`config.mk`:
```
export PLATFORM = ihp-sg13g2
export DESIGN_NAME = pic10_controller
export DESIGN_NICKNAME = d
export VERILOG_FILES = /design/src/rtl/pic10_controller.sv
export SDC_FILE = /design/constraint.sdc
export NUM_CORES = 1
export LEC_CHECK = 0
export BUFFER_PORTS_ARGS = -buffer_cell sg13g2_buf_2
export CORE_AREA = 30 30 93 96
export DETAILED_ROUTE_END_ITERATION = 10
export DIE_AREA = 0 0 123 126
export GPL_TIMING_DRIVEN = 0
export SLEW_MARGIN = 20
export SYNTH_ARGS = -nofsm -noshare
export SYNTH_HDL_FRONTEND = slang
export SYNTH_SLANG_ARGS = --single-unit
```
`constraint.sdc`:
```
create_clock -name clk -period 1.2 [get_ports clk]
set_input_delay 0.3 -clock clk [delete_from_list [all_inputs] [get_ports clk]]
set_output_delay 0.3 -clock clk [all_outputs]
set_load 0.05 [all_outputs]
```
`src/rtl/pic10_controller.sv`:
```
// PIC10 baseline-core sequencer: RESET/FLUSH/RUN/SLEEP FSM with combinational decode of the IR word.
// Optional CALL/RETLW support is compiled in when PIC10_CALL_EN is defined.
module pic10_controller (
  input  logic        clk,
  input  logic        reset,
  input  logic [11:0] ir_reg_bus,
  input  logic        alu_zero,
  input  logic        tested_bit,
  input  logic        wake,
  output logic        load_ir_reg,
  output logic        nop_sel,
  output logic        inc_pc,
  output logic        load_pc,
  output logic [1:0]  pc_sel,
  output logic        push_stack,
  output logic        pop_stack,
  output logic        load_w_reg,
  output logic        load_ram_reg,
  output logic        alu_src_lit,
  output logic        status_we,
  output logic        load_option,
  output logic        load_tris
);

  typedef enum logic [1:0] {
    ST_RESET = 2'd0,
    ST_FLUSH = 2'd1,
    ST_RUN   = 2'd2,
    ST_SLEEP = 2'd3
  } state_t;

  state_t state_q, state_d;

  logic op_byte_d, op_movwf, op_clrw, op_clrf;
  logic op_swapf, op_decfsz, op_incfsz;
  logic op_bcf, op_bsf, op_btfsc, op_btfss;
  logic op_goto, op_lit, op_movlw;
  logic op_option, op_sleep, op_tris;
  logic op_retlw, op_call;
  logic skip;

  // Instruction classification; codes not matched here fall through as NOP.
  always_comb begin
    op_byte_d = (ir_reg_bus[11:10] == 2'b00) && (ir_reg_bus[9:7] != 3'b000);
    op_movwf  = (ir_reg_bus[11:5] == 7'b0000001);
    op_clrw   = (ir_reg_bus == 12'h040);
    op_clrf   = (ir_reg_bus[11:5] == 7'b0000011);
    op_swapf  = (ir_reg_bus[11:6] == 6'b001110);
    op_decfsz = (ir_reg_bus[11:6] == 6'b001011);
    op_incfsz = (ir_reg_bus[11:6] == 6'b001111);
    op_bcf    = (ir_reg_bus[11:8] == 4'h4);
    op_bsf    = (ir_reg_bus[11:8] == 4'h5);
    op_btfsc  = (ir_reg_bus[11:8] == 4'h6);
    op_btfss  = (ir_reg_bus[11:8] == 4'h7);
    op_goto   = (ir_reg_bus[11:9] == 3'b101);
    op_lit    = (ir_reg_bus[11:10] == 2'b11);
    op_movlw  = (ir_reg_bus[11:8] == 4'hC);
    op_option = (ir_reg_bus == 12'h002);
    op_sleep  = (ir_reg_bus == 12'h003);
    op_tris   = (ir_reg_bus[11:3] == 9'd0) && (ir_reg_bus[2:0] >= 3'd5);
`ifdef PIC10_CALL_EN
    op_retlw  = (ir_reg_bus[11:8] == 4'h8);
    op_call   = (ir_reg_bus[11:8] == 4'h9);
`else
    op_retlw  = 1'b0;
    op_call   = 1'b0;
`endif
    skip = ((op_decfsz | op_incfsz) & alu_zero)
         | (op_btfsc & ~tested_bit)
         | (op_btfss & tested_bit);
  end

  always_comb begin
    state_d      = state_q;
    load_ir_reg  = 1'b0;
    nop_sel      = 1'b0;
    inc_pc       = 1'b0;
    load_pc      = 1'b0;
    pc_sel       = 2'b00;
    push_stack   = 1'b0;
    pop_stack    = 1'b0;
    load_w_reg   = 1'b0;
    load_ram_reg = 1'b0;
    alu_src_lit  = 1'b0;
    status_we    = 1'b0;
    load_option  = 1'b0;
    load_tris    = 1'b0;

    case (state_q)
      ST_RESET: state_d = ST_FLUSH;

      ST_FLUSH: begin
        load_ir_reg = 1'b1;
        inc_pc      = 1'b1;
        state_d     = ST_RUN;
      end

      ST_SLEEP: begin
        if (wake) state_d = ST_RUN;
      end

      ST_RUN: begin
        load_ir_reg = 1'b1;
        inc_pc      = 1'b1;
        state_d     = ST_RUN;

        if (op_byte_d) begin
          load_ram_reg = ir_reg_bus[5];
          load_w_reg   = ~ir_reg_bus[5];
        end
        if (op_movwf | op_clrf | op_bcf | op_bsf) load_ram_reg = 1'b1;
        if (op_clrw) load_w_reg = 1'b1;
        if (op_lit) begin
          load_w_reg  = 1'b1;
          alu_src_lit = 1'b1;
        end
        load_option = op_option;
        load_tris   = op_tris;

        // Skipped instruction is squashed by loading a NOP into the IR; writeback still happens.
        if (skip) begin
          nop_sel = 1'b1;
          state_d = ST_FLUSH;
        end

        if (op_goto) begin
          load_pc = 1'b1;
          pc_sel  = 2'b00;
          nop_sel = 1'b1;
          inc_pc  = 1'b0;
          state_d = ST_FLUSH;
        end

        if (op_call) begin
          push_stack = 1'b1;
          load_pc    = 1'b1;
          pc_sel     = 2'b01;
          nop_sel    = 1'b1;
          inc_pc     = 1'b0;
          state_d    = ST_FLUSH;
        end

        if (op_retlw) begin
          pop_stack   = 1'b1;
          load_pc     = 1'b1;
          pc_sel      = 2'b10;
          load_w_reg  = 1'b1;
          alu_src_lit = 1'b1;
          nop_sel     = 1'b1;
          inc_pc      = 1'b0;
          state_d     = ST_FLUSH;
        end

        if (op_sleep) begin
          load_ir_reg = 1'b0;
          inc_pc      = 1'b0;
          state_d     = ST_SLEEP;
        end

        // Writes that leave STATUS alone: moves, swaps, skip-counters and bit set/clear.
        status_we = (load_w_reg | load_ram_reg)
                  & ~(op_movwf | op_swapf | op_decfsz | op_incfsz
                      | op_movlw | op_retlw | op_bcf | op_bsf);
      end

      default: state_d = ST_RESET;
    endcase
  end

  always_ff @(posedge clk or negedge reset) begin
    if (!reset) state_q <= ST_RESET;
    else        state_q <= state_d;
  end

endmodule

```
* After elaboration in Yosys (flattened, before gate mapping) *
Cells that the tools add are included.

word-level totals
  bits of input ports = 17
  register bits = 2

cells by class
  reduce and logical (&&, ||, !) cells = 6
  bitwise operators = 20
  mux-type cells = 29
  equal/unequal tests = 19
  order comparisons = 1

operators by type and width
  cell                   count
  $eq A12 B2 Y1 const B  2
  $mux W1                22
  $eq A6 B4 Y1 const B   3
  $eq A4 B3 Y1 const B   4
  $or A1 B1 Y1           13
  $eq A12 B7 Y1 const B  1
  $logic_not A9 Y1       1
  $mux W2                4
  $pmux W2 S4            1
  $eq A7 B1 Y1 const B   1
  $eq A7 B2 Y1 const B   1
  $eq A2 B2 Y1 const B   3
  $and A1 B1 Y1          4
  $eq A4 B4 Y1 const B   1
  $logic_not A2 Y1       2
  $pmux W1 S2            2
  $eq A3 B3 Y1 const B   1
  $ge A3 B3 Y1 const B   1
  $not A1 Y1             3
  $reduce_bool A3 Y1     1
  $eq A2 B1 Y1 const B   1
  $logic_and A1 B1 Y1    2
  $ne A2 B2 Y1 const B   1

* Logic depth before layout (Yosys ltp) *
  depth in word-level cells = 10
  depth in mapped cells = 4
  mapped depth without buffers = 4

* Least setup slack after synthesis *
Ideal clock, no wire load.

  path type = input -> output
  start point = input ir_reg_bus[4]
  end point = output status_we
  data required time = 0.900 ns
  slack = -0.348 ns
  data arrival time = 1.248 ns
  path buffers = 0
  stages on the path = 4
  cell sequence = nor4_2 and3_1 a221oi_1 a221oi_1

between the ends
  longest elaborated chain between the ends = 7

RTL lines
  element          RTL line  text
  start, declared  6         input logic [11:0] ir_reg_bus,
  $eq A12 B7 Y1    46        op_clrw = (ir_reg_bus == 12'h040);
  $mux W1          112       if (op_clrw) load_w_reg = 1'b1;
  $mux W1          113       if (op_lit) begin
  $mux W1          89        case (state_q)
  $or A1 B1 Y1     161       status_we = (load_w_reg | load_ram_reg)
  $and A1 B1 Y1    162       & ~(op_movwf | op_swapf | op_decfsz | op_incfsz
  $mux W1          89
  end, declared    20        output logic status_we,

No other way between the ends. The select of a mux whose other input is x is not followed.

* Worst setup path after layout *
  start point = input ir_reg_bus[3]
  end point = output status_we

Same word-level chain as after synthesis.

==> results.md <==
- Final wirelength: approximately 2800 µm
- Syn_area_per_cell: about 11 µm²
- CTS tree: done
- Final Cycle Share: 1.173
- HPWL after DPL: approximately 2100 µm
- Power density of the placed cells: 523.8 nW/µm²
- Via count: 520
- Register area share after synthesis: 0.1570
- Layout area overhead: 122.1%
- Maxcap violations: 0
- Combinational share of power: 0.703
- Placed inst area: around 900 µm²
- Slew @ Worst Pin: 217.5 ps
- Starting DRT DRC Count: between 40 and 50
- Violated checks: negative setup slack
- Post-synth cell types: 23
- Mapped Cells: 55
- DR WL/cell: approximately 27 µm
- Flip-flop count of the largest register after layout: 2
- Switch share: 0.4418
- Initial core utilization: 0.1557
- CTS max path bufs: 2
- TritonCTS buffer count: 3
- Die area: 15500 µm²
- Fmax: around 700 MHz
- Num tapcells: 0
- Critical Path Start Type: input pin
- Vias in the first global route: 572
- Relative slew slack: 0.9133
- Die width: between 100 and 150 µm
- TritonRoute pass-1 iters: 4
- DR vias/cell: 5.098
- DRC Markers: 0
- Row count: 17
- Clk Latency, worst-skew pair: around 130 ps
- GRT Util Overall: 0.02474
- Synthesis Warnings: 1
- Multi-input gate area: 533.4 µm²
- Remaining antenna violation count: 0
- Biggest regs: state_q x2
- Worst vdd ir: 6.008 mV
- Post-route setup TNS: -708.6 ps
- Total grt overflow: 0
- Minimum clock period: 1408 ps
- Synth Register Bits: 2
- Final Hold Vio Count: 0
- Root Driver: buf_2
- Gpl congestion: around 0.54
- Critical path required time: about 900 ps
- Filler Cells Inserted: 280
- CP Data Arrival Time: 1110 ps
- NetSw: 0.0003208 W
- Antenna cells: 0
- Commonest non-fill, non-tap cells in the layout: buf_1 (17), buf_2 (14), buf_8 (11)
- Pin count of the biggest net entering global routing: 9
- Hold buffer count at CTS: 0
- Area occupied by registers: 97.98 µm²
- RSZ-0062 raised after global routing: yes
- Post-route cell area: 1386 µm²
- First-pass GRT wire length: 4082 µm
- Layout Skew: 0.1314 ps
- Initial antenna violation count: 0
- Die Y-Extent: 126 µm
- Top reg by flops: state_q
- Setup Viol. Count Final: 6
- Worst Setup Path Type: input pin to output pin
- Clk pwr share: 0.096
- Internal power: 0.0004051 W
- Core ar.: 4010 µm²
- Hold Crit Class: flop to flop
- H-tree depth: 1
- Sink Count: 2
- Util after Layout: 0.3457
- Worst-path clk slew: approximately 20 ps
- Most common cell after layout, fill and taps aside: buf_1
- Lkg Pwr: 175.7 nW
- Post-synthesis cell area: 624.2 µm²
- Reg power frac: 0.201
- IO Pins: 31
- # port buffers: 26
- Max-fanout violation count: 0
- Share of cells above drive strength 1: 0.4314
- Final Worst Setup Slack: -208.1 ps
- Layout Nets: 121
- Critical path endpoint category: output pin
- Status: finished with violations
- Pins Over Slew Limit: 0
- Crit-path max FO: 2
repair_timing:
item / in CTS / in global routing
pin swaps: 9 / 12
gates resized for setup: 24 / 15
setup buffers: 18 / 6
setup endpoints to repair: 7 / 10
gates cloned: 0 / 0
synth_stat cells, drive strengths merged:
| cell | n | area [µm²] |
|---|---|---|
| a22oi | 2 | 21.70 |
| and3 | 2 | 25.40 |
| a21oi | 2 | 18.14 |
| a21o | 4 | 50.80 |
| inv | 1 | 5.443 |
| or3 | 2 | 25.40 |
| and4 | 1 | 14.52 |
| nor3 | 2 | 18.14 |
| xnor2 | 1 | 14.52 |
| nand2 | 2 | 14.52 |
| nor4 | 2 | 32.66 |
| nand3 | 1 | 9.072 |
| nand3b | 1 | 12.70 |
| buf | 4 | 29.03 |
| a221oi | 2 | 29.03 |
| tielo | 1 | 7.258 |
| nor2 | 6 | 43.55 |
| nand2b | 6 | 54.43 |
| nor2b | 5 | 45.36 |
| dfrbpq | 2 | 97.98 |
| and2 | 4 | 36.29 |
| o21ai | 2 | 18.14 |
metrics by stage:
step / instances / hold slack, ps / power (W) / setup slack [ps]
after floorplan: 58 / 277.7 / 0.0004093 / -327.5
after global placement: 84 / 299.8 / 0.0005275 / -251.7
after detailed placement: 84 / 309.6 / 0.0005306 / -288.5
after CTS: 105 / 315.9 / 0.0006971 / -229.6
after global routing: 102 / 328.1 / 0.0007650 / -278.1
final: 102 / 313.8 / 0.0007261 / -208.1
metal layers:
layer / vias up / wire length [µm] / track usage
Metal3: 6 / 1315 / 0.03850
Metal5: - / 0 / 0
Metal2: 231 / 1445 / 0.06364
Metal4: 0 / 9 / 0
Metal1: 283 / - / -
cells by family (layout without fill, tap and decap cells):
group,count (synthesis),after routing,share of synthesized area
buffers and inverters,5,49,0.05524
other,1,4,0.01163
DFF,2,2,0.1570
and+or+nand+nor,34,34,0.5320
AOI/OAI and AO/OA,12,12,0.2208
xor gates and xnor gates,1,1,0.02326
final cells by class:
cell class | count | share of cell area
Tie cell | 4 | 0.02094
Multi-Input combinational cell | 47 | 0.3848
Sequential cell | 2 | 0.07068
Inverter | 1 | 0.003927
Clock buffer | 3 | 0.01963
Timing Repair Buffer | 41 | 0.4791
Buffer | 4 | 0.02094
power groups by stage:
stage	Clock (W)	Combinational, W	Sequential (W)
CTS	0.0000711	0.000481	0.000145
floorplan	0	0.000268	0.000141
detailed placement	0	0.000384	0.000146
global route	0.0000750	0.000542	0.000148
finish	0.0000697	0.000511	0.000146
global placement	0	0.000382	0.000145
critical path: stages:
cell and delay (ps):
buf_16 60, nor4_2 150, and3_1 140, a221oi_1 90, a221oi_1 200, buf_4 180
worst paths after layout:
| kind | endpoint | slack (ps) | depth (start not counted) | start |
|---|---|---|---|---|
| max reg2reg | state_q[0] | 450 | 3 | state_q[0] |
| max | status_we | -210 | 6 | ir_reg_bus[3] |
| max in group asynchronous | state_q[1] | 840 | 1 | reset |
| min in group asynchronous | state_q[0] | 340 | 1 | reset |
| min | state_q[0] | 310 | 1 | state_q[0] |
| min reg2reg | state_q[0] | 310 | 1 | state_q[0] |
Power figures use the tool's default switching activity.
